--- src/rtl/stream_cat_pkg.sv ---
// -----------------------------------------------------------------------------
// stream_cat_pkg
// Shared constants and helpers for the clocked stream concatenator.
//   - DEF_*        : default parameter values of the block
//   - PTR_W        : FIFO pointer width for the default FIFO depth
//   - SKEW_CNT_W   : skew counter width for the default timeout
//   - ptr_width()  : pointer width for an arbitrary power-of-two depth
//   - cnt_width()  : counter width able to hold 0..timeout
//   - lane_lsb()   : LSB position of a lane inside a packed multi-lane bus
// -----------------------------------------------------------------------------
package stream_cat_pkg;

    localparam int DEF_N_CH         = 12;
    localparam int DEF_DATA_W       = 8;
    localparam int DEF_FIFO_DEPTH   = 4;
    localparam int DEF_SKEW_TIMEOUT = 64;

    // Index width of a power-of-two FIFO; at least one bit.
    function automatic int ptr_width(input int depth);
        return (depth > 1) ? $clog2(depth) : 1;
    endfunction

    // Width needed to count from 0 up to and including timeout.
    function automatic int cnt_width(input int timeout);
        return (timeout > 0) ? $clog2(timeout + 1) : 1;
    endfunction

    // Lane i of a bus of width-bit lanes starts at bit i*width.
    function automatic int lane_lsb(input int lane, input int width);
        return lane * width;
    endfunction

    localparam int PTR_W      = ptr_width(DEF_FIFO_DEPTH);
    localparam int SKEW_CNT_W = cnt_width(DEF_SKEW_TIMEOUT);

endpackage

--- src/rtl/stream_cat_fifo.sv ---
// -----------------------------------------------------------------------------
// stream_cat_fifo
// Small register FIFO, first-word-fall-through, with synchronous clear.
// One instance buffers one input channel of the concatenator.
//
// Ports:
//   clk_i    : clock
//   rst_ni   : asynchronous active-low reset (FIFO empty)
//   clr_i    : synchronous clear, wins over push and pop
//   push_i   : write din_i (ignored when full)
//   pop_i    : discard head entry (ignored when empty)
//   din_i    : write data
//   dout_o   : head entry, valid whenever empty_o is low
//   full_o   : DEPTH entries held
//   empty_o  : no entries held
// -----------------------------------------------------------------------------
module stream_cat_fifo
    import stream_cat_pkg::*;
#(
    parameter int DATA_W = DEF_DATA_W,
    parameter int DEPTH  = DEF_FIFO_DEPTH
) (
    input  logic              clk_i,
    input  logic              rst_ni,
    input  logic              clr_i,
    input  logic              push_i,
    input  logic              pop_i,
    input  logic [DATA_W-1:0] din_i,
    output logic [DATA_W-1:0] dout_o,
    output logic              full_o,
    output logic              empty_o
);

    // The default depth resolves to the package constant.
    localparam int AW = (DEPTH == DEF_FIFO_DEPTH) ? PTR_W : ptr_width(DEPTH);

    logic [DATA_W-1:0] mem_q [DEPTH];

    // Pointers carry one extra wrap bit so full and empty are distinguishable.
    logic [AW:0] wr_ptr_q;
    logic [AW:0] wr_ptr_d;
    logic [AW:0] rd_ptr_q;
    logic [AW:0] rd_ptr_d;

    logic do_push;
    logic do_pop;

    assign empty_o = (wr_ptr_q == rd_ptr_q);
    assign full_o  = (wr_ptr_q[AW] != rd_ptr_q[AW]) &&
                     (wr_ptr_q[AW-1:0] == rd_ptr_q[AW-1:0]);

    assign do_push = push_i & ~full_o  & ~clr_i;
    assign do_pop  = pop_i  & ~empty_o & ~clr_i;

    assign dout_o = mem_q[rd_ptr_q[AW-1:0]];

    always_comb begin
        wr_ptr_d = wr_ptr_q;
        rd_ptr_d = rd_ptr_q;
        if (clr_i) begin
            wr_ptr_d = '0;
            rd_ptr_d = '0;
        end else begin
            if (do_push) begin
                wr_ptr_d = wr_ptr_q + 1'b1;
            end
            if (do_pop) begin
                rd_ptr_d = rd_ptr_q + 1'b1;
            end
        end
    end

    always_ff @(posedge clk_i or negedge rst_ni) begin
        if (!rst_ni) begin
            wr_ptr_q <= '0;
            rd_ptr_q <= '0;
        end else begin
            wr_ptr_q <= wr_ptr_d;
            rd_ptr_q <= rd_ptr_d;
        end
    end

    // Storage needs no reset: an entry is only read after it was written.
    always_ff @(posedge clk_i) begin
        if (do_push) begin
            mem_q[wr_ptr_q[AW-1:0]] <= din_i;
        end
    end

endmodule

--- src/rtl/stream_cat_sync.sv ---
// -----------------------------------------------------------------------------
// stream_cat_sync
// Joins N_CH AXI-Stream slave channels of DATA_W bits into one master word of
// N_CH*DATA_W bits. Every output word carries exactly one beat from each
// enabled channel; per-channel FIFOs absorb inter-channel skew.
//
// Handshake semantics (both sides): a beat transfers at a rising aclk edge
// where TVALID and TREADY are both high. The master side keeps TVALID and
// TDATA stable while TVALID is high and TREADY is low.
//
// Ports:
//   aclk, aresetn   : clock, asynchronous active-low reset
//   S_AXIS_TDATA    : channel i in bits [i*DATA_W +: DATA_W]
//   S_AXIS_TVALID   : per-channel valid
//   S_AXIS_TREADY   : per-channel ready (disabled channels always ready)
//   M_AXIS_TDATA    : joined word, channel 0 in the LSBs, disabled lanes 0
//   M_AXIS_TVALID   : output valid
//   M_AXIS_TREADY   : downstream ready
//   ch_en           : channel enable mask, expected to change only when idle
//   clr_err         : pulse, clears skew_err
//   skew_err        : sticky, set after SKEW_TIMEOUT cycles of sustained skew
//   out_count       : number of master-side handshakes, wraps at 2^32
// -----------------------------------------------------------------------------
module stream_cat_sync
    import stream_cat_pkg::*;
#(
    parameter int N_CH         = DEF_N_CH,
    parameter int DATA_W       = DEF_DATA_W,
    parameter int FIFO_DEPTH   = DEF_FIFO_DEPTH,
    parameter int SKEW_TIMEOUT = DEF_SKEW_TIMEOUT
) (
    input  logic                   aclk,
    input  logic                   aresetn,
    input  logic [N_CH*DATA_W-1:0] S_AXIS_TDATA,
    input  logic [N_CH-1:0]        S_AXIS_TVALID,
    output logic [N_CH-1:0]        S_AXIS_TREADY,
    output logic [N_CH*DATA_W-1:0] M_AXIS_TDATA,
    output logic                   M_AXIS_TVALID,
    input  logic                   M_AXIS_TREADY,
    input  logic [N_CH-1:0]        ch_en,
    input  logic                   clr_err,
    output logic                   skew_err,
    output logic [31:0]            out_count
);

    localparam int W  = N_CH * DATA_W;
    // The default timeout resolves to the package constant.
    localparam int CW = (SKEW_TIMEOUT == DEF_SKEW_TIMEOUT) ? SKEW_CNT_W
                                                           : cnt_width(SKEW_TIMEOUT);
    localparam logic [CW-1:0] SKEW_MAX = CW'(SKEW_TIMEOUT);

    // Ready is held off until the first edge after reset release so no beat
    // can be accepted in the same cycle the reset deasserts.
    logic ready_en_q;

    logic [N_CH-1:0] full;
    logic [N_CH-1:0] empty;
    logic [N_CH-1:0] push;
    logic [N_CH-1:0] fifo_pop;
    logic [W-1:0]    joined;

    logic join_ok;
    logic pop;
    logic m_hs;

    logic [W-1:0]  tdata_q;
    logic [W-1:0]  tdata_d;
    logic          tvalid_q;
    logic          tvalid_d;

    logic          skew;
    logic [CW-1:0] skew_cnt_q;
    logic [CW-1:0] skew_cnt_d;
    logic          skew_err_q;
    logic          skew_err_d;

    logic [31:0]   count_q;
    logic [31:0]   count_d;

    // ------------------------------------------------------------------
    // Input side
    // ------------------------------------------------------------------
    // A disabled channel is always ready and its beats are dropped (sink).
    assign S_AXIS_TREADY = {N_CH{ready_en_q}} & (~ch_en | ~full);
    assign push          = S_AXIS_TVALID & S_AXIS_TREADY & ch_en;

    // ------------------------------------------------------------------
    // Join: a word forms only when every enabled channel has a head entry
    // ------------------------------------------------------------------
    assign join_ok  = (|ch_en) & (&(~ch_en | ~empty));
    assign m_hs     = tvalid_q & M_AXIS_TREADY;
    assign pop      = join_ok & (~tvalid_q | M_AXIS_TREADY);
    assign fifo_pop = {N_CH{pop}} & ch_en;

    for (genvar i = 0; i < N_CH; i++) begin : g_lane
        logic [DATA_W-1:0] lane_dout;

        stream_cat_fifo #(
            .DATA_W (DATA_W),
            .DEPTH  (FIFO_DEPTH)
        ) u_fifo (
            .clk_i   (aclk),
            .rst_ni  (aresetn),
            .clr_i   (~ch_en[i]),
            .push_i  (push[i]),
            .pop_i   (fifo_pop[i]),
            .din_i   (S_AXIS_TDATA[lane_lsb(i, DATA_W) +: DATA_W]),
            .dout_o  (lane_dout),
            .full_o  (full[i]),
            .empty_o (empty[i])
        );

        assign joined[lane_lsb(i, DATA_W) +: DATA_W] = ch_en[i] ? lane_dout : '0;
    end

    // ------------------------------------------------------------------
    // Output register
    // ------------------------------------------------------------------
    always_comb begin
        tdata_d  = tdata_q;
        tvalid_d = tvalid_q;
        if (pop) begin
            tdata_d  = joined;
            tvalid_d = 1'b1;
        end else if (m_hs) begin
            // Word consumed and nothing new: drop valid, keep last data.
            tvalid_d = 1'b0;
        end
    end

    // ------------------------------------------------------------------
    // Skew monitor: some enabled FIFO full while another is empty
    // ------------------------------------------------------------------
    assign skew = (|(ch_en & full)) & (|(ch_en & empty));

    always_comb begin
        skew_cnt_d = '0;
        if (skew) begin
            skew_cnt_d = (skew_cnt_q == SKEW_MAX) ? skew_cnt_q : skew_cnt_q + 1'b1;
        end
    end

    // Once saturated with skew still present the set term stays active, so a
    // clear pulse during sustained skew has no effect (set wins).
    always_comb begin
        skew_err_d = skew_err_q;
        if (clr_err) begin
            skew_err_d = 1'b0;
        end
        if (skew && (skew_cnt_d == SKEW_MAX)) begin
            skew_err_d = 1'b1;
        end
    end

    assign count_d = count_q + {31'd0, m_hs};

    always_ff @(posedge aclk or negedge aresetn) begin
        if (!aresetn) begin
            ready_en_q <= 1'b0;
            tdata_q    <= '0;
            tvalid_q   <= 1'b0;
            skew_cnt_q <= '0;
            skew_err_q <= 1'b0;
            count_q    <= '0;
        end else begin
            ready_en_q <= 1'b1;
            tdata_q    <= tdata_d;
            tvalid_q   <= tvalid_d;
            skew_cnt_q <= skew_cnt_d;
            skew_err_q <= skew_err_d;
            count_q    <= count_d;
        end
    end

    assign M_AXIS_TDATA  = tdata_q;
    assign M_AXIS_TVALID = tvalid_q;
    assign skew_err      = skew_err_q;
    assign out_count     = count_q;

endmodule
--- config.mk ---
export PLATFORM = asap7
export DESIGN_NAME = stream_cat_sync
export DESIGN_NICKNAME = d
export VERILOG_FILES = /design/src/rtl/stream_cat_pkg.sv /design/src/rtl/stream_cat_fifo.sv /design/src/rtl/stream_cat_sync.sv
export SDC_FILE = /design/constraint.sdc
export NUM_CORES = 1
export LEC_CHECK = 0
export BUFFER_PORTS_ARGS = -buffer_cell BUFx4_ASAP7_75t_R
export CORE_ASPECT_RATIO = 0.6
export CORE_MARGIN = 2
export CORE_UTILIZATION = 65
export CORNER = WC
export DETAILED_ROUTE_END_ITERATION = 10
export MAX_ROUTING_LAYER = M5
export PLACE_DENSITY = 0.95
export SETUP_SLACK_MARGIN = 40.0
export SLEW_MARGIN = 40
export SYNTH_ARGS = -nofsm -noshare
export SYNTH_HDL_FRONTEND = slang
export SYNTH_SLANG_ARGS = --single-unit
--- constraint.sdc ---
# times in ps, capacitances in fF
create_clock -name aclk -period 880 [get_ports aclk]
set_input_delay 0 -clock aclk [delete_from_list [all_inputs] [get_ports aclk]]
set_output_delay 0 -clock aclk [all_outputs]
set_load 2 [all_outputs]
--- asap7_excerpts/config.mk ---
# From asap7/config.mk (excerpt)
# A value set with ?= is a default, which the design's own settings replace.
export DONT_USE_CELLS          = *x1p*_ASAP7* *xp*_ASAP7*
export DONT_USE_CELLS          += SDF* ICG*
export PLACE_DENSITY ?= 0.60
export MIN_ROUTING_LAYER       ?= M2
export MIN_CLK_ROUTING_LAYER   ?= M4
export MAX_ROUTING_LAYER       ?= M7
--- asap7_excerpts/tech.lef ---
# From asap7/lef/asap7_tech_1x_201209.lef (excerpt)
LAYER M2
  TYPE ROUTING ;
  DIRECTION HORIZONTAL ;
  WIDTH 0.018 ;
  PITCH 0.045 0.036 ;
END M2
LAYER M3
  TYPE ROUTING ;
  DIRECTION VERTICAL ;
  PITCH 0.036 ;
  WIDTH 0.018 ;
END M3
LAYER M4
  TYPE ROUTING ;
  DIRECTION HORIZONTAL ;
  PITCH 0.048 ;
  WIDTH 0.024 ;
END M4
LAYER M5
  TYPE ROUTING ;
  DIRECTION VERTICAL ;
  PITCH 0.048 ;
  WIDTH 0.024 ;
END M5
LAYER M6
  TYPE ROUTING ;
  DIRECTION HORIZONTAL ;
  PITCH 0.064 ;
  WIDTH 0.032 ;
END M6
LAYER M7
  TYPE ROUTING ;
  DIRECTION VERTICAL ;
  PITCH 0.064 ;
  WIDTH 0.032 ;
  TYPE ROUTING ;
  DIRECTION VERTICAL ;
END M7
# From asap7/lef/asap7sc7p5t_28_R_1x_220121a.lef (excerpt)
SITE asap7sc7p5t
  CLASS CORE ;
  SIZE 0.054 BY 0.270 ;
END asap7sc7p5t
--- asap7_excerpts/setRC.tcl ---
# From asap7/setRC.tcl (excerpt)
# kohm/um and fF/um, for estimates until the routed wires are extracted.
set_layer_rc -layer M2 -resistance 4.62311E-02 -capacitance 1.84542E-01
set_layer_rc -layer M3 -resistance 3.63251E-02 -capacitance 1.53955E-01
set_layer_rc -layer M4 -resistance 2.03083E-02 -capacitance 1.89434E-01
set_layer_rc -layer M5 -resistance 1.93005E-02 -capacitance 1.71593E-01
set_layer_rc -layer M6 -resistance 1.18619E-02 -capacitance 1.76146E-01
set_layer_rc -layer M7 -resistance 1.25311E-02 -capacitance 1.47030E-01
set_wire_rc -signal -resistance 3.23151E-02 -capacitance 1.73323E-01
set_wire_rc -clock -resistance 5.13971E-02 -capacitance 1.44549E-01
--- asap7_excerpts/cells.lib ---
/* An excerpt, not the whole library; the values are those that the flow read. Cells: for some kinds
   of gate, the type with the most instances after synthesis (run 1). Some cells of the worst setup
   path after synthesis (run 1) are included. Delay tables are given for some arcs of that path, cut
   to the rows and columns near its slews and loads. Where several tables fit an arc's edges, the
   slowest sets its delay; tables that set no delay on this path are left out. The other tables are
   samples, cut to their first index points. All files have the units and conditions of the first.
   Everything else is left out. */
/* asap7/lib/NLDM/asap7sc7p5t_INVBUF_RVT_SS_nldm_220122.lib.gz */
library (asap7sc7p5t_INVBUF_RVT_SS_nldm_211120) {
  delay_model : table_lookup;
  capacitive_load_unit (1,ff);
  leakage_power_unit : "1pW";
  time_unit : "1ps";
  voltage_unit : "1V";
  nom_temperature : 100;
  nom_voltage : 0.63;
  operating_conditions (PVT_0P63V_100C) {
    process : 1;
    temperature : 100;
    voltage : 0.63;
  }
  lu_table_template (delay_template_7x7_x1) {
    variable_1 : input_net_transition;
    variable_2 : total_output_net_capacitance;
  }
  cell (BUFx6f_ASAP7_75t_R) {
    area : 0.1458;
    pin (Y) {
      direction : output;
      function : "A";
      timing () {
        related_pin : "A";
        timing_sense : positive_unate;
        timing_type : combinational;
        cell_fall (delay_template_7x7_x1) {
          index_1 ("10, 20, 40");
          index_2 ("2.88, 5.76");
          values ( \
            "25.3251, 28.6431", \
            "28.8082, 32.1925", \
            "35.6888, 39.0962" \
          );
        }
      }
    }
    pin (A) {
      direction : input;
      capacitance : 1.11924;
    }
  }
}
/* asap7/lib/NLDM/asap7sc7p5t_OA_RVT_SS_nldm_211120.lib.gz */
library (asap7sc7p5t_OA_RVT_SS_nldm_211120) {
  cell (OA21x2_ASAP7_75t_R) {
    area : 0.10206;
    leakage_power () {
      value : 2495.68;
    }
    pin (Y) {
      direction : output;
      function : "(A1 * B) + (A2 * B)";
    }
    pin (A1) {
      direction : input;
      capacitance : 0.513005;
    }
    pin (A2) {
      direction : input;
      capacitance : 0.542924;
    }
    pin (B) {
      direction : input;
      capacitance : 0.531608;
    }
  }
}
/* asap7/lib/NLDM/asap7sc7p5t_SEQ_RVT_SS_nldm_220123.lib */
library (asap7sc7p5t_SEQ_RVT_SS_nldm_220123) {
  lu_table_template (delay_template_7x7) {
    variable_1 : input_net_transition;
    variable_2 : total_output_net_capacitance;
  }
  power_lut_template (passive_power_template_7x1) {
    variable_1 : input_transition_time;
  }
  cell (DFFASRHQNx1_ASAP7_75t_R) {
    area : 0.37908;
    pin (QN) {
      direction : output;
      function : "IQN";
      timing () {
        related_pin : "CLK";
        timing_sense : non_unate;
        timing_type : rising_edge;
        cell_fall (delay_template_7x7) {
          index_1 ("5, 10, 20");
          index_2 ("1.44, 2.88");
          values ( \
            "89.6984, 103.894", \
            "91.5516, 105.75", \
            "95.2297, 109.433" \
          );
        }
      }
    }
    pin (CLK) {
      direction : input;
      capacitance : 0.433982;
    }
    pin (D) {
      direction : input;
      capacitance : 0.527811;
    }
    pin (RESETN) {
      direction : input;
      capacitance : 0.704025;
    }
    pin (SETN) {
      direction : input;
      capacitance : 1.02641;
    }
    ff (IQN,IQNN) {
      clear : "!SETN";
      clocked_on : "CLK";
      next_state : "!D";
      preset : "!RESETN";
    }
  }
  cell (DFFHQNx1_ASAP7_75t_R) {
    area : 0.2916;
    leakage_power () {
      value : 3148.24;
    }
    pin (QN) {
      direction : output;
      function : "IQN";
    }
    pin (CLK) {
      direction : input;
      capacitance : 0.446638;
      internal_power () {
        when : "(!D * !QN)";
        fall_power (passive_power_template_7x1) {
          index_1 ("5, 10");
          values ( \
            "0.451302, 0.449199" \
          );
        }
      }
    }
    pin (D) {
      direction : input;
      capacitance : 0.524726;
    }
    ff (IQN,IQNN) {
      clocked_on : "CLK";
      next_state : "!D";
    }
  }
}
/* asap7/lib/NLDM/asap7sc7p5t_SIMPLE_RVT_SS_nldm_211120.lib.gz */
library (asap7sc7p5t_SIMPLE_RVT_SS_nldm_211120) {
  lu_table_template (delay_template_7x7_x1) {
    variable_1 : input_net_transition;
    variable_2 : total_output_net_capacitance;
  }
  cell (NAND2x1_ASAP7_75t_R) {
    area : 0.08748;
    leakage_power () {
      value : 1019.9;
    }
    pin (Y) {
      direction : output;
      function : "(!A) + (!B)";
    }
    pin (A) {
      direction : input;
      capacitance : 0.924899;
    }
    pin (B) {
      direction : input;
      capacitance : 0.924444;
    }
  }
  cell (OR2x2_ASAP7_75t_R) {
    area : 0.08748;
    pin (Y) {
      direction : output;
      function : "(A) + (B)";
      timing () {
        related_pin : "A";
        timing_sense : positive_unate;
        timing_type : combinational;
        cell_fall (delay_template_7x7_x1) {
          index_1 ("40, 80");
          index_2 ("1.44, 2.88, 5.76");
          values ( \
            "44.2834, 49.4875, 58.1488", \
            "52.104, 57.5934, 66.4009" \
          );
        }
      }
    }
    pin (A) {
      direction : input;
      capacitance : 0.473034;
    }
    pin (B) {
      direction : input;
      capacitance : 0.486821;
    }
  }
  cell (OR5x1_ASAP7_75t_R) {
    area : 0.11664;
    pin (Y) {
      direction : output;
      function : "(A) + (B) + (C) + (D) + (E)";
      timing () {
        related_pin : "C";
        timing_sense : positive_unate;
        timing_type : combinational;
        cell_fall (delay_template_7x7_x1) {
          index_1 ("40, 80");
          index_2 ("0.72, 1.44, 2.88");
          values ( \
            "73.5133, 80.5999, 91.7795", \
            "80.0134, 87.1486, 98.3086" \
          );
        }
      }
      timing () {
        related_pin : "E";
        timing_sense : positive_unate;
        timing_type : combinational;
        cell_fall (delay_template_7x7_x1) {
          index_1 ("10, 20, 40");
          index_2 ("1.44, 2.88");
          values ( \
            "78.8959, 90.0949", \
            "80.7947, 91.9709", \
            "83.8743, 95.0801" \
          );
        }
      }
    }
    pin (A) {
      direction : input;
      capacitance : 0.483058;
    }
    pin (B) {
      direction : input;
      capacitance : 0.434739;
    }
    pin (C) {
      direction : input;
      capacitance : 0.433194;
    }
    pin (D) {
      direction : input;
      capacitance : 0.434474;
    }
    pin (E) {
      direction : input;
      capacitance : 0.47167;
    }
  }
  cell (XNOR2x1_ASAP7_75t_R) {
    area : 0.17496;
    pin (Y) {
      direction : output;
      function : "(A * B) + (!A * !B)";
      timing () {
        related_pin : "B";
        timing_sense : negative_unate;
        timing_type : combinational;
        when : "!A";
        cell_rise (delay_template_7x7_x1) {
          index_1 ("20, 40");
          index_2 ("0.72, 1.44");
          values ( \
            "18.6137, 23.3377", \
            "22.6811, 28.1263" \
          );
        }
      }
    }
    pin (A) {
      direction : input;
      capacitance : 1.3931;
    }
    pin (B) {
      direction : input;
      capacitance : 1.40192;
    }
  }
}
# The excerpt's cells in the synthesized netlist (run 1)
[synth_cells_by_type] lib_cell="NAND2x1" n=541 area_um2=47.327
[synth_cells_by_type] lib_cell="DFFHQNx1" n=384 area_um2=111.974
[synth_cells_by_type] lib_cell="OA21x2" n=372 area_um2=37.966
[synth_cells_by_type] lib_cell="DFFASRHQNx1" n=210 area_um2=79.607
[synth_cells_by_type] lib_cell="OR2x2" n=60 area_um2=5.249
[synth_cells_by_type] lib_cell="OR5x1" n=15 area_um2=1.750
[synth_cells_by_type] lib_cell="XNOR2x1" n=1 area_um2=0.175
[synth_cells_by_type] lib_cell="BUFx6f" n=1 area_um2=0.146
[synth_cells_by_type] lib_cell="other types (23)" n=1431 area_um2=124.630
[synth_cells_by_type] lib_cell="all cells" n=3015 area_um2=408.823

# Cell delays on the worst setup path before layout (run 1)
# OpenSTA, ideal clock, no wires.
[synth_path_start] kind="register to register" launch_clk_at_ps=0.0
[synth_arcs] lib_cell="DFFASRHQNx1" pins="CLK -> QN" edge_in_out="rise -> fall" in_slew_ps=0.0 fanout=4 output_load_fF=2.07 arc_delay_ps=94.1 out_arrival_ps=94.1
[synth_arcs] lib_cell="OR2x2" pins="A -> Y" edge_in_out="fall -> fall" in_slew_ps=51.6 fanout=2 output_load_fF=0.94 arc_delay_ps=44.7 out_arrival_ps=138.8
[synth_arcs] lib_cell="OR5x2" pins="D -> Y" edge_in_out="fall -> fall" in_slew_ps=15.9 fanout=6 output_load_fF=3.22 arc_delay_ps=97.5 out_arrival_ps=236.3
[synth_arcs] lib_cell="OR5x1" pins="C -> Y" edge_in_out="fall -> fall" in_slew_ps=43.2 fanout=1 output_load_fF=1.12 arc_delay_ps=77.9 out_arrival_ps=314.2
[synth_arcs] lib_cell="BUFx6f" pins="A -> Y" edge_in_out="fall -> fall" in_slew_ps=31.0 fanout=8 output_load_fF=4.74 arc_delay_ps=34.8 out_arrival_ps=349.0
[synth_arcs] lib_cell="OR5x1" pins="E -> Y" edge_in_out="fall -> fall" in_slew_ps=15.7 fanout=3 output_load_fF=2.16 arc_delay_ps=85.6 out_arrival_ps=434.6
[synth_arcs] lib_cell="OR3x1" pins="C -> Y" edge_in_out="fall -> fall" in_slew_ps=41.6 fanout=2 output_load_fF=1.84 arc_delay_ps=58.2 out_arrival_ps=492.8
[synth_arcs] lib_cell="XNOR2x1" pins="B -> Y" edge_in_out="fall -> rise" in_slew_ps=30.6 fanout=1 output_load_fF=0.53 arc_delay_ps=19.4 out_arrival_ps=512.2
[synth_capture] t_arrival_ps=512.2 t_required_ps=842.0 path_slack_ps=329.8

==> reports/qor.json, run 1 <==
{
  "crit_family": {"value": "simple AND/OR/NAND/NOR gates"},
  "grt_pass1_vias": {"value": 29982},
  "ctsLongestPathBuffers": {"value": 3},
  "drv.max_cap_violation_count": {"value": 0},
  "worst_setup_timing_slack_at_the_placement_stage": {"value": 243, "unit": "ps"},
  "ff2ff_path_depth": {"value": 10},
  "flow.area_growth_from_synthesis": {"value": 23.3, "unit": "%"},
  "htreeDepth": {"value": 1},
  "die_height": {"value": 23.4, "unit": "um"},
  "global_route.overflow_total": {"value": 0},
  "post-route-min-period": {"value": 696, "unit": "ps"},
  "gp_congestion": {"value": 0.641},
  "grt_setup_unrepaired": {"value": "no"},
  "drtAntennaViolNets": {"value": 0},
  "nFillCells": {"value": 2264},
  "synth_area": {"value": 409, "unit": "um2"},
  "path_max_fanout": {"value": 35},
  "xor_and_xnor_fraction_of_the_mapped_netlist_area": {"value": 4.83, "unit": "%"},
  "drtPass1Iterations": {"value": 4},
  "category_of_the_worst_setup_path_launch_point": {"value": "flop"},
  "finalCoreUtilization": {"value": 81.4, "unit": "%"},
  "crit_type": {"value": "reg -> reg"},
  "powerDensity": {"value": 3440, "unit": "mW/mm2"},
  "cts_tree": {"value": "built"},
  "netlist.top_cell.by_area": {"value": "DFFHQNx1_ASAP7_75t_R"},
  "yosysTopAreaCellShare": {"value": 27.4, "unit": "%"},
  "setup_viol": {"value": 0},
  "reg2reg_setup_slack": {"value": 184, "unit": "ps"},
  "mostFrequentLayoutCells": {"value": "BUFx2_ASAP7_75t_R (608), NAND2x1_ASAP7_75t_R (541), DFFHQNx1_ASAP7_75t_R (384)"},
  "viasPerCell": {"value": 7.53},
  "drt_iter0_markers": {"value": 872},
  "synth_comb_area_leader": {"value": "compound AO/OA/AOI/OAI gates"},
  "route.vias.total": {"value": 31784},
  "crit_chain": {"value": "BUFx3, XNOR2x2, AND4x1, OR4x1, OR3x1, BUFx3, BUFx3, NAND2x1, OA21x2, BUFx2"},
  "p_leak": {"value": 6180, "unit": "nW"},
  "r2r_end": {"value": "g_lane[3].u_fifo.mem_q[3][0]"},
  "worst_skew_pair.late_latency": {"value": 148, "unit": "ps"},
  "track_usage": {"value": 18.5, "unit": "%"},
  "clockRootBuffer": {"value": "BUFx8_ASAP7_75t_R"},
  "synthesized_flop_and_latch_total": {"value": 594},
  "cpMostUsedCell": {"value": "BUFx3_ASAP7_75t_R"},
  "clock_slew_at_reported_path_ffs": {"value": 29, "unit": "ps"},
  "power.share.clock": {"value": 25.2, "unit": "%"},
  "total_clock_sinks": {"value": 594},
  "failing_checks": {"value": "negative hold slack"},
  "power.switching": {"value": 0.477, "unit": "mW"},
  "run_status": {"value": "finished, violations left"},
  "placed_cells_incl_taps": {"value": 3568},
  "critPathMaxStageDelay": {"value": 98, "unit": "ps"},
  "layoutNonFillerInstCount": {"value": 4222},
  "timing_worst_slew_pin_value": {"value": 184, "unit": "ps"},
  "postSynthAreaPerCell": {"value": 0.136, "unit": "um2"},
  "initial_core_util": {"value": 66.0, "unit": "%"},
  "layout-drive-gt1-share": {"value": 47.2, "unit": "%"},
  "timing.critical_path.slowest_stage_cell": {"value": "DFFASRHQNx1_ASAP7_75t_R"},
  "maximum_number_of_pins_on_one_net_before_global_route_repair": {"value": 81},
  "yosys_warnings": {"value": 1},
  "hold_ws": {"value": -6.24, "unit": "ps"},
  "total_power": {"value": 1.73, "unit": "mW"},
  "synth_top_cells_by_area": {"value": "DFFHQNx1_ASAP7_75t_R (27%), DFFASRHQNx1_ASAP7_75t_R (19%), NAND2x1_ASAP7_75t_R (12%)"},
  "finalMaxSlewViolations": {"value": 0},
  "wl": {"value": 10.4, "unit": "mm"},
  "worst_reg2reg_path_startpoint": {"value": "g_lane[3].u_fifo.rd_ptr_q[1]"},
  "p_int": {"value": 1.25, "unit": "mW"},
  "yosys.area_share.simple": {"value": 20.2, "unit": "%"},
  "combinationalPowerShare": {"value": 27.4, "unit": "%"},
  "synth_compound_area_share": {"value": 20.2, "unit": "%"},
  "critPathBufInv": {"value": 4},
  "die_width": {"value": 36.4, "unit": "um"},
  "p_sw_share": {"value": 27.5, "unit": "%"},
  "detail_route.wl_per_cell": {"value": 2.47, "unit": "um"},
  "arrival": {"value": 815, "unit": "ps"},
  "seqPwrFrac": {"value": 47.3, "unit": "%"},
  "antennaDiodeCount": {"value": 0},
  "placed_area": {"value": 446, "unit": "um2"},
  "drc": {"value": 0},
  "critPathRequiredTime": {"value": 1000, "unit": "ps"},
  "hold_violations": {"value": 15},
  "setup-tns-final": {"value": 0, "unit": "ps"},
  "synth_fa_ha_area_share": {"value": 0, "unit": "%"},
  "timing.slew.headroom": {"value": 42.4, "unit": "%"},
  "finalWorstSetupSlack": {"value": 184, "unit": "ps"},
  "sequential_element_share_of_the_synthesized_area": {"value": 46.9, "unit": "%"},
  "commonest_non_fill_non_tap_cell_in_the_layout": {"value": "BUFx2_ASAP7_75t_R"},
  "row_count": {"value": 71},
  "kind_of_end_point_of_the_critical_path": {"value": "flop"},
  "dp.final_hpwl": {"value": 6.24, "unit": "mm"},
  "post_synth_num_cell_types": {"value": 31},
  "ioPinCount": {"value": 266},
  "layout_worst_path_cycle_share": {"value": 79.0, "unit": "%"},
  "fin_area": {"value": 504, "unit": "um2"},
  "worst_hold_class": {"value": "in -> async"},
  "numCtsBuffers": {"value": 29},
  "grt_pass1_wl": {"value": 16.1, "unit": "mm"},
  "timing.clock.skew": {"value": 19.0, "unit": "ps"},
  "fp.dieArea": {"value": 852, "unit": "um2"},
  "layout.nets": {"value": 4146},
  "syn-instance-count": {"value": 3015},
  "fmax": {"value": 1440, "unit": "MHz"},
  "peakVddDrop": {"value": 2.21, "unit": "mV"},
  "place.port_buffers": {"value": 265},
  "design.core.area": {"value": 619, "unit": "um2"}
}
[synth_stat cells]
cell and count:
AND2x2_ASAP7_75t_R 72, AND3x1_ASAP7_75t_R 34, AND4x1_ASAP7_75t_R 48, AND5x1_ASAP7_75t_R 3
AO21x1_ASAP7_75t_R 159, AO22x1_ASAP7_75t_R 1, AO32x1_ASAP7_75t_R 1, BUFx2_ASAP7_75t_R 218
BUFx3_ASAP7_75t_R 3, BUFx6f_ASAP7_75t_R 1, DFFASRHQNx1_ASAP7_75t_R 210, DFFHQNx1_ASAP7_75t_R 384
INVx1_ASAP7_75t_R 357, NAND2x1_ASAP7_75t_R 541, NAND3x1_ASAP7_75t_R 2, NOR2x1_ASAP7_75t_R 39
OA211x2_ASAP7_75t_R 234, OA21x2_ASAP7_75t_R 372, OA31x2_ASAP7_75t_R 1, OAI21x1_ASAP7_75t_R 27
OR2x2_ASAP7_75t_R 60, OR2x4_ASAP7_75t_R 2, OR3x1_ASAP7_75t_R 70, OR4x1_ASAP7_75t_R 35
OR4x2_ASAP7_75t_R 1, OR5x1_ASAP7_75t_R 15, OR5x2_ASAP7_75t_R 1, TIEHIx1_ASAP7_75t_R 1
XNOR2x1_ASAP7_75t_R 1, XNOR2x2_ASAP7_75t_R 77, XOR2x2_ASAP7_75t_R 45
[per-layer routing]
layer | up-vias | routed length [um] | GRT usage (%)
M5 | 0 | 462 | 3.69
M4 | 362 | 1360 | 3.22
M6 | 0 | 0 | -
M7 | - | 0 | -
M2 | 17081 | 3250 | 31.1
M1 | 11650 | - | -
M3 | 2691 | 5340 | 31.0
[registers in the layout, indices dropped and copies added, names as in the netlist]
signal,cells
M_AXIS_TVALID,1
g_lane.u_fifo.mem_q,384
out_count,32
g_lane.u_fifo.wr_ptr_q,36
skew_err,1
skew_cnt_q,7
ready_en_q,1
M_AXIS_TDATA,96
g_lane.u_fifo.rd_ptr_q,36
[worst max-delay path by stage]
stage | from | endpoint | slack [ps] | cells after the start
2_1_floorplan | M_AXIS_TVALID | out_count[31] | 330 | 7
3_5_place_dp | g_lane[3].u_fifo.rd_ptr_q[1] | g_lane[3].u_fifo.mem_q[3][3] | 243 | 9
3_3_place_gp | g_lane[6].u_fifo.rd_ptr_q[1] | g_lane[4].u_fifo.rd_ptr_q[0] | 238 | 7
5_1_grt | g_lane[3].u_fifo.rd_ptr_q[1] | g_lane[3].u_fifo.mem_q[3][0] | 176 | 10
6_report | g_lane[3].u_fifo.rd_ptr_q[1] | g_lane[3].u_fifo.mem_q[3][0] | 184 | 10
4_1_cts | g_lane[3].u_fifo.rd_ptr_q[1] | g_lane[3].u_fifo.mem_q[3][3] | 200 | 10
[worst reg2reg max path, stage delays in order (launching register included)]
cell and delay, ps:
DFFASRHQNx1_ASAP7_75t_R 98, BUFx3_ASAP7_75t_R 93, XNOR2x2_ASAP7_75t_R 85, AND4x1_ASAP7_75t_R 45, OR4x1_ASAP7_75t_R 87, OR3x1_ASAP7_75t_R 84, BUFx3_ASAP7_75t_R 52, BUFx3_ASAP7_75t_R 40
NAND2x1_ASAP7_75t_R 21, OA21x2_ASAP7_75t_R 35, BUFx2_ASAP7_75t_R 27
[final cells by class]
| class | count | area, um2 | area share, % |
|---|---|---|---|
| Clock buffer | 47 | 11.9 | 2.36 |
| Clock inverter | 6 | 0.744 | 0.148 |
| Inverter | 357 | 15.6 | 3.10 |
| Multi-Input combinational cell | 1841 | 185 | 36.8 |
| Sequential cell | 594 | 192 | 38.0 |
| Tap cell | 178 | 5.19 | 1.03 |
| Tie cell | 211 | 9.23 | 1.83 |
| Timing Repair Buffer | 988 | 84.3 | 16.7 |
[kinds of logic after synthesis]
kind of cell,Yosys count
XOR/XNOR,123
AO/OA/AOI/OAI,795
other,1
flip-flops,594
buffers and inverters,579
AND/OR/NAND/NOR,923
[repair_timing]
action | 4_1_cts | 5_1_grt
hold endpoints to repair | 741 | 0
setup buffers | 0 | 0
hold buffers | 592 | 0
[power by group through the flow]
stage          Combinational [mW]  Sequential, mW  Clock [mW]
2_1_floorplan               0.302           0.822           0
3_3_place_gp                0.397           0.829           0
3_5_place_dp                0.409           0.833           0
4_1_cts                     0.463           0.817       0.435
5_1_grt                     0.496           0.826       0.453
6_report                    0.475           0.821       0.438
Note: power is estimated with default switching activity, not from simulation.
==> run 2: changes to the inputs <==
--- a/config.mk
+++ b/config.mk
@@ -8,11 +8,11 @@
 export BUFFER_PORTS_ARGS = -buffer_cell BUFx4_ASAP7_75t_R
 export CORE_ASPECT_RATIO = 0.6
 export CORE_MARGIN = 2
-export CORE_UTILIZATION = 65
+export CORE_UTILIZATION = 60
 export CORNER = WC
 export DETAILED_ROUTE_END_ITERATION = 10
 export MAX_ROUTING_LAYER = M5
-export PLACE_DENSITY = 0.95
+export PLACE_DENSITY = 0.9
 export SETUP_SLACK_MARGIN = 40.0
 export SLEW_MARGIN = 40
 export SYNTH_ARGS = -nofsm -noshare
==> constraint.sdc (replaced) <==
# times in ps, capacitances in fF
create_clock -name aclk -period 690 [get_ports aclk]
set_input_delay 0 -clock aclk [delete_from_list [all_inputs] [get_ports aclk]]
set_output_delay 0 -clock aclk [all_outputs]
set_load 2 [all_outputs]
==> run 2 against run 1 <==
The run now ends clean. Register-to-register slack lost 130 ps. Worst setup slack got worse by 130 ps. Via count is 1.8% lower. Non-clock buffer count up 68. Critical path depth did not move. Routed wire length fell by 4.8%. First-iteration DRC count shrank 10%. Power rose by 29%. Largest cell class unchanged. Largest power group unchanged. Highest routed layer unchanged.
==> reports/qor.json, run 2 (same netlist as run 1, synthesis figures left out) <==
{
  "r2r_end": {"value": "g_lane[3].u_fifo.mem_q[3][6]"},
  "dp.final_hpwl": {"value": 6.10, "unit": "mm", "change": "-2.3%"},
  "ctsLongestPathBuffers": {"value": 3, "change": "unchanged"},
  "routed-wl-m3": {"value": 4.79, "unit": "mm", "change": "-10%"},
  "path_max_fanout": {"value": 9, "change": "-74%"},
  "cts_tree": {"value": "built"},
  "powerDensity": {"value": 4390, "unit": "mW/mm2", "change": "+28%"},
  "mostFrequentLayoutCells": {"value": "BUFx2_ASAP7_75t_R (657), NAND2x1_ASAP7_75t_R (541), DFFHQNx1_ASAP7_75t_R (384)"},
  "finalWorstSetupSlack": {"value": 50.8, "unit": "ps", "change": "-134 ps"},
  "die_height": {"value": 24.2, "unit": "um", "change": "+3.4%"},
  "grt_pass1_wl": {"value": 15.3, "unit": "mm", "change": "-5.1%"},
  "highest-signal-layer": {"value": "M5"},
  "timing.clock.skew": {"value": 21.6, "unit": "ps", "change": "+2.64 ps"},
  "total_power": {"value": 2.24, "unit": "mW", "change": "+29%"},
  "clock_slew_at_reported_path_ffs": {"value": 27, "unit": "ps", "change": "-2 ps"},
  "setup-tns-final": {"value": 0, "unit": "ps", "change": "unchanged"},
  "initial_core_util": {"value": 60.8, "unit": "%", "change": "-5.2 points"},
  "finalCoreUtilization": {"value": 75.7, "unit": "%", "change": "-5.7 points"},
  "crit_type": {"value": "reg -> reg"},
  "maximum_number_of_pins_on_one_net_before_global_route_repair": {"value": 67, "change": "-17%"},
  "global_route.overflow_total": {"value": 0, "change": "unchanged"},
  "timing_worst_slew_pin_value": {"value": 186, "unit": "ps", "change": "+1.75 ps"},
  "htreeDepth": {"value": 1, "change": "unchanged"},
  "cts_hold_repair_buffers": {"value": 633, "change": "+6.9%"},
  "drc": {"value": 0, "change": "unchanged"},
  "flow.area_growth_from_synthesis": {"value": 24.5, "unit": "%"},
  "worst_hold_class": {"value": "in -> async"},
  "ioPinCount": {"value": 266, "change": "unchanged"},
  "critPathRequiredTime": {"value": 817, "unit": "ps", "change": "-183 ps"},
  "row_count": {"value": 74, "change": "+4.2%"},
  "timing.slew.headroom": {"value": 41.8, "unit": "%", "change": "-0.55 points"},
  "fp.dieArea": {"value": 913, "unit": "um2", "change": "+7.1%"},
  "drtPass1Iterations": {"value": 4, "change": "unchanged"},
  "layout.nets": {"value": 4215, "change": "+1.7%"},
  "commonest_non_fill_non_tap_cell_in_the_layout": {"value": "BUFx2_ASAP7_75t_R"},
  "gp_congestion": {"value": 0.618, "change": "-3.6%"},
  "drt_iter0_markers": {"value": 785, "change": "-10%"},
  "setup_viol": {"value": 0, "change": "unchanged"},
  "routed-wl-m4": {"value": 1.24, "unit": "mm", "change": "-9.0%"},
  "category_of_the_worst_setup_path_launch_point": {"value": "flop"},
  "layout_worst_path_cycle_share": {"value": 92.6, "unit": "%", "change": "+14 points"},
  "worst_reg2reg_path_startpoint": {"value": "g_lane[3].u_fifo.rd_ptr_q[1]"},
  "ff2ff_path_depth": {"value": 10, "change": "unchanged"},
  "number_of_flip_flops_in_the_largest_register": {"value": 384, "change": "unchanged"},
  "run_status": {"value": "finished, final reports clean"},
  "nFillCells": {"value": 2745, "change": "+21%"},
  "post-route-min-period": {"value": 639, "unit": "ps", "change": "-56.4 ps"},
  "reg2reg_setup_slack": {"value": 51, "unit": "ps", "change": "-134 ps"},
  "design.core.area": {"value": 672, "unit": "um2", "change": "+8.6%"},
  "wl": {"value": 9.91, "unit": "mm", "change": "-4.8%"},
  "track_usage": {"value": 16.5, "unit": "%", "change": "-2.1 points"},
  "finalMaxSlewViolations": {"value": 0, "change": "unchanged"},
  "place.port_buffers": {"value": 265, "change": "unchanged"},
  "kind_of_end_point_of_the_critical_path": {"value": "flop"},
  "peakVddDrop": {"value": 2.86, "unit": "mV", "change": "+29%"},
  "worst_setup_timing_slack_at_the_placement_stage": {"value": 99.0, "unit": "ps", "change": "-144 ps"},
  "fmax": {"value": 1560, "unit": "MHz", "change": "+8.8%"},
  "total_clock_sinks": {"value": 594, "change": "unchanged"},
  "detail_route.wl_per_cell": {"value": 2.30, "unit": "um", "change": "-6.6%"},
  "numCtsBuffers": {"value": 30, "change": "+3.4%"},
  "worst_skew_pair.late_latency": {"value": 154, "unit": "ps", "change": "+5 ps"},
  "grt_setup_unrepaired": {"value": "no"},
  "clockRootBuffer": {"value": "BUFx8_ASAP7_75t_R"},
  "die_width": {"value": 37.7, "unit": "um", "change": "+3.6%"},
  "antennaDiodeCount": {"value": 0, "change": "unchanged"},
  "hold_violations": {"value": 0, "change": "-15"},
  "drv.max_cap_violation_count": {"value": 0, "change": "unchanged"},
  "grt_pass1_vias": {"value": 28944, "change": "-3.5%"},
  "p_leak": {"value": 6240, "unit": "nW", "change": "+1.0%"},
  "post-cts-setup-buffer-count": {"value": 0, "change": "unchanged"},
  "arrival": {"value": 766, "unit": "ps", "change": "-50 ps"},
  "drtAntennaViolNets": {"value": 0, "change": "unchanged"},
  "viasPerCell": {"value": 7.25, "change": "-3.6%"},
  "layout-drive-gt1-share": {"value": 48.1, "unit": "%", "change": "+0.89 points"},
  "route.vias.total": {"value": 31199, "change": "-1.8%"},
  "detail_route.wirelength.m2": {"value": 3.48, "unit": "mm", "change": "+7.2%"}
}
run 2: cell types whose count changed in the layout (fill, tap and decap cells not counted), moves of 2 or more:
cell and delta:
INVx3_ASAP7_75t_R +2, BUFx3_ASAP7_75t_R +21, BUFx2_ASAP7_75t_R +49, BUFx6f_ASAP7_75t_R -7, BUFx12f_ASAP7_75t_R +3, BUFx12_ASAP7_75t_R -2, BUFx16f_ASAP7_75t_R -2, INVx6_ASAP7_75t_R +2
BUFx5_ASAP7_75t_R +3, BUFx8_ASAP7_75t_R +4
run 2: report_power, final:
part | switching (mW) | internal, mW
logic | 0.233 | 0.364
registers | 0.0951 | 0.946
clock network | 0.280 | 0.313
run 2: worst max-delay path, cell delays in order, from the launching register on:
cell and delay [ps]:
DFFASRHQNx1_ASAP7_75t_R 100, BUFx2_ASAP7_75t_R 63, XNOR2x2_ASAP7_75t_R 63, AND4x1_ASAP7_75t_R 43
OR4x1_ASAP7_75t_R 87, OR3x1_ASAP7_75t_R 75, BUFx3_ASAP7_75t_R 52, BUFx3_ASAP7_75t_R 44
NAND2x1_ASAP7_75t_R 22, OA21x2_ASAP7_75t_R 36, BUFx2_ASAP7_75t_R 27
run 2: worst max path at each step:
stage | from | cells after the start | slack [ps] | end
5_1_grt | g_lane[3].u_fifo.rd_ptr_q[1] | 10 | 41 | g_lane[3].u_fifo.mem_q[3][6]
3_3_place_gp | g_lane[0].u_fifo.wr_ptr_q[1] | 7 | 109 | g_lane[6].u_fifo.rd_ptr_q[2]
6_report | g_lane[3].u_fifo.rd_ptr_q[1] | 10 | 51 | g_lane[3].u_fifo.mem_q[3][6]
3_5_place_dp | g_lane[9].u_fifo.rd_ptr_q[1] | 7 | 99 | M_AXIS_TDATA[56]
4_1_cts | g_lane[7].u_fifo.wr_ptr_q[1] | 8 | 74 | g_lane[0].u_fifo.rd_ptr_q[2]
2_1_floorplan | M_AXIS_TVALID | 7 | 140 | out_count[31]
run 2: final cells by class:
type                            instances  area, um2  share of cell area (%)
Tie cell                              211       9.23                    1.81
Tap cell                              186       5.42                    1.07
Timing Repair Buffer                 1056       88.2                    17.3
Sequential cell                       594        192                    37.6
Inverter                              357       15.6                    3.07
Multi-Input combinational cell       1841        185                    36.4
Clock inverter                          9      0.919                   0.180
Clock buffer                           47       12.7                    2.50
run 2: layer usage:
metal,vias up,global-route usage [%]
M5,0,2.83
M1,11791,-
M2,16800,29.6
M7,-,-
M6,0,-
M3,2300,26.0
M4,308,3.15
run 2: stage by stage:
| step | instances | area (um2) | hold WS [ps] |
|---|---|---|---|
| global placement | 3490 | 437 | 14.2 |
| global route | 4301 | 509 | 0.526 |
| CTS | 4291 | 508 | 0.131 |
| finish | 4301 | 509 | 5.30 |
| detailed placement | 3602 | 448 | 15.6 |
| floorplan | 3225 | 418 | -28.2 |
==> run 3: changes to the inputs <==
--- a/config.mk
+++ b/config.mk
@@ -5,12 +5,13 @@
 export SDC_FILE = /design/constraint.sdc
 export NUM_CORES = 1
 export LEC_CHECK = 0
-export BUFFER_PORTS_ARGS = -buffer_cell BUFx4_ASAP7_75t_R
+export ABC_CLOCK_PERIOD_IN_PS = 690
 export CORE_ASPECT_RATIO = 0.6
 export CORE_MARGIN = 2
-export CORE_UTILIZATION = 60
+export CORE_UTILIZATION = 64
 export CORNER = WC
 export DETAILED_ROUTE_END_ITERATION = 10
+export DONT_BUFFER_PORTS = 1
 export MAX_ROUTING_LAYER = M5
 export PLACE_DENSITY = 0.9
 export SETUP_SLACK_MARGIN = 40.0
==> run 3 against run 2 <==
Global-route usage increased by 1.1 points. Worst setup slack improved by 16 ps. Routed wire length increased by 14%. Clock power decreased by 7.4%. Combinational power decreased by 5.3%. Critical path type unchanged. Critical endpoint is now g_lane[8].u_fifo.rd_ptr_q[2]. Largest cell class unchanged.
==> reports/qor.json, run 3 (same netlist as run 1, synthesis figures left out) <==
{
  "layoutNonFillerInstCount": {"value": 4293, "change": "-0.19%"},
  "hold_violations": {"value": 0, "change": "unchanged"},
  "run_status": {"value": "finished, final reports clean"},
  "flow.area_growth_from_synthesis": {"value": 22.3, "unit": "%"},
  "timing.slew.headroom": {"value": 43.1, "unit": "%", "change": "+1.3 points"},
  "timing.clock.skew": {"value": 21.1, "unit": "ps", "change": "-0.593 ps"},
  "clockRootBuffer": {"value": "BUFx8_ASAP7_75t_R"},
  "number_of_flip_flops_in_the_largest_register": {"value": 384, "change": "unchanged"},
  "dp.final_hpwl": {"value": 6.04, "unit": "mm", "change": "-0.84%"},
  "ioPinCount": {"value": 266, "change": "unchanged"},
  "layout_worst_path_cycle_share": {"value": 90.3, "unit": "%", "change": "-2.3 points"},
  "drc": {"value": 0, "change": "unchanged"},
  "kind_of_end_point_of_the_critical_path": {"value": "flop"},
  "row_count": {"value": 71, "change": "-4.1%"},
  "seqCellArea": {"value": 192, "unit": "um2", "change": "unchanged"},
  "peakVddDrop": {"value": 3.88, "unit": "mV", "change": "+36%"},
  "detail_route.wl_per_cell": {"value": 2.62, "unit": "um", "change": "+14%"},
  "post-route-min-period": {"value": 623, "unit": "ps", "change": "-15.9 ps"},
  "nFillCells": {"value": 2102, "change": "-23%"},
  "total_power": {"value": 2.17, "unit": "mW", "change": "-3.2%"},
  "route.vias.total": {"value": 32905, "change": "+5.5%"},
  "initial_core_util": {"value": 65.5, "unit": "%", "change": "+4.7 points"},
  "numCtsBuffers": {"value": 29, "change": "-3.3%"},
  "ctsLongestPathBuffers": {"value": 3, "change": "unchanged"},
  "fmax": {"value": 1600, "unit": "MHz", "change": "+2.6%"},
  "wl": {"value": 11.3, "unit": "mm", "change": "+14%"},
  "powerDensity": {"value": 4330, "unit": "mW/mm2", "change": "-1.4%"},
  "critPathRequiredTime": {"value": 798, "unit": "ps", "change": "-18 ps"},
  "drtPass1Iterations": {"value": 6, "change": "+2"},
  "cts_tree": {"value": "built"},
  "total_clock_sinks": {"value": 594, "change": "unchanged"},
  "grt_pass1_vias": {"value": 28724, "change": "-0.76%"},
  "htreeDepth": {"value": 1, "change": "unchanged"},
  "finalMaxSlewViolations": {"value": 0, "change": "unchanged"},
  "worst_skew_pair.late_latency": {"value": 150, "unit": "ps", "change": "-3 ps"},
  "die_width": {"value": 36.6, "unit": "um", "change": "-2.8%"},
  "worst_hold_class": {"value": "in -> reg"},
  "layout.nets": {"value": 4217, "change": "+0.047%"},
  "combined_area_of_the_multi_input_logic_cells": {"value": 185, "unit": "um2", "change": "unchanged"},
  "setup_viol": {"value": 0, "change": "unchanged"},
  "global_route.overflow_total": {"value": 0, "change": "unchanged"},
  "timing_worst_slew_pin_value": {"value": 182, "unit": "ps", "change": "-4.07 ps"},
  "design.core.area": {"value": 624, "unit": "um2", "change": "-7.1%"},
  "grt_setup_unrepaired": {"value": "no"},
  "path_max_fanout": {"value": 64, "change": "+55"},
  "crit_type": {"value": "reg -> reg"},
  "place.port_buffers": {"value": 0, "change": "-100%"},
  "grt_pass1_wl": {"value": 15.5, "unit": "mm", "change": "+1.1%"},
  "category_of_the_worst_setup_path_launch_point": {"value": "flop"},
  "drv.max_cap_violation_count": {"value": 0, "change": "unchanged"},
  "commonest_non_fill_non_tap_cell_in_the_layout": {"value": "BUFx2_ASAP7_75t_R"},
  "finalCoreUtilization": {"value": 80.1, "unit": "%", "change": "+4.4 points"},
  "drtAntennaViolNets": {"value": 0, "change": "unchanged"},
  "layout-drive-gt1-share": {"value": 48.0, "unit": "%", "change": "about the same"},
  "maximum_number_of_pins_on_one_net_before_global_route_repair": {"value": 192, "change": "+190%"},
  "drt_iter0_markers": {"value": 887, "change": "+13%"},
  "fp.dieArea": {"value": 864, "unit": "um2", "change": "-5.4%"},
  "viasPerCell": {"value": 7.66, "change": "+5.7%"},
  "hold_ws": {"value": 3.20, "unit": "ps", "change": "-2.10 ps"},
  "setup-tns-final": {"value": 0, "unit": "ps", "change": "unchanged"},
  "arrival": {"value": 732, "unit": "ps", "change": "-34 ps"},
  "track_usage": {"value": 17.6, "unit": "%", "change": "+1.1 points"},
  "antennaDiodeCount": {"value": 0, "change": "unchanged"},
  "p_leak": {"value": 5950, "unit": "nW", "change": "-4.7%"},
  "die_height": {"value": 23.6, "unit": "um", "change": "-2.7%"},
  "clock_slew_at_reported_path_ffs": {"value": 28, "unit": "ps", "change": "about the same"},
  "placed_cells_incl_taps": {"value": 3317, "change": "-7.9%"},
  "mostFrequentLayoutCells": {"value": "BUFx2_ASAP7_75t_R (935), NAND2x1_ASAP7_75t_R (541), DFFHQNx1_ASAP7_75t_R (384)"},
  "gp_congestion": {"value": 0.623, "change": "+0.74%"}
}
## run 3: worst paths after layout
path	start	to	slack [ps]	cells after the start
max in group asynchronous	aresetn	g_lane[6].u_fifo.rd_ptr_q[0]	417	10
min in group asynchronous	aresetn	out_count[31]	21	8
setup / recovery	g_lane[7].u_fifo.wr_ptr_q[1]	g_lane[8].u_fifo.rd_ptr_q[2]	67	8
hold / removal	S_AXIS_TDATA[31]	g_lane[3].u_fifo.mem_q[0][7]	3	6
setup reg to reg	g_lane[7].u_fifo.wr_ptr_q[1]	g_lane[8].u_fifo.rd_ptr_q[2]	67	8
hold reg to reg	g_lane[8].u_fifo.mem_q[2][7]	g_lane[8].u_fifo.mem_q[2][7]	96	2
## run 3: layout make-up
class,instances,area share (%)
multi-input cells,1841,37.1
repair buffers,1059,16.2
flip-flops and latches,594,38.3
tie cells,211,1.85
clock inverters,8,0.131
well taps,178,1.04
inverters,357,3.12
clock buffers,45,2.26
## run 3: critical path, cell delays in order (launching register included)
cell and delay, ps:
DFFASRHQNx1_ASAP7_75t_R 142, XOR2x2_ASAP7_75t_R 65, OR4x1_ASAP7_75t_R 67, AND4x1_ASAP7_75t_R 46
NAND3x1_ASAP7_75t_R 44, BUFx6f_ASAP7_75t_R 80, OR3x1_ASAP7_75t_R 50, AND3x1_ASAP7_75t_R 38
BUFx2_ASAP7_75t_R 28
## run 3: repair_timing
action	CTS	global route
endpoints found under the setup margin	0	3
setup buffers	0	6
hold buffers	676	229
hold endpoints to repair	780	260
## run 3: stage by stage
step | cell area, um2 | setup slack (ps)
3_3_place_gp | 409 | 114
5_1_grt | 500 | 44.8
4_1_cts | 481 | 79.0
3_5_place_dp | 419 | 109
6_report | 500 | 66.7
2_1_floorplan | 418 | 140
## run 3: power by group
group,total (mW),switching (mW),internal (mW)
Combinational,0.569,0.244,0.321
Sequential,1.05,0.101,0.945
Clock,0.549,0.278,0.271
Total,2.17,0.623,1.54
## run 3: metal layers
metal	wire length (um)	up-vias	global-route usage, %	share of wire [%]
M1	-	11792	-	-
M4	1610	440	4.31	14
M5	573	0	3.57	5.1
M6	0	0	-	0
M7	0	-	-	0
M2	3360	17505	29.5	30
M3	5720	3168	28.3	51
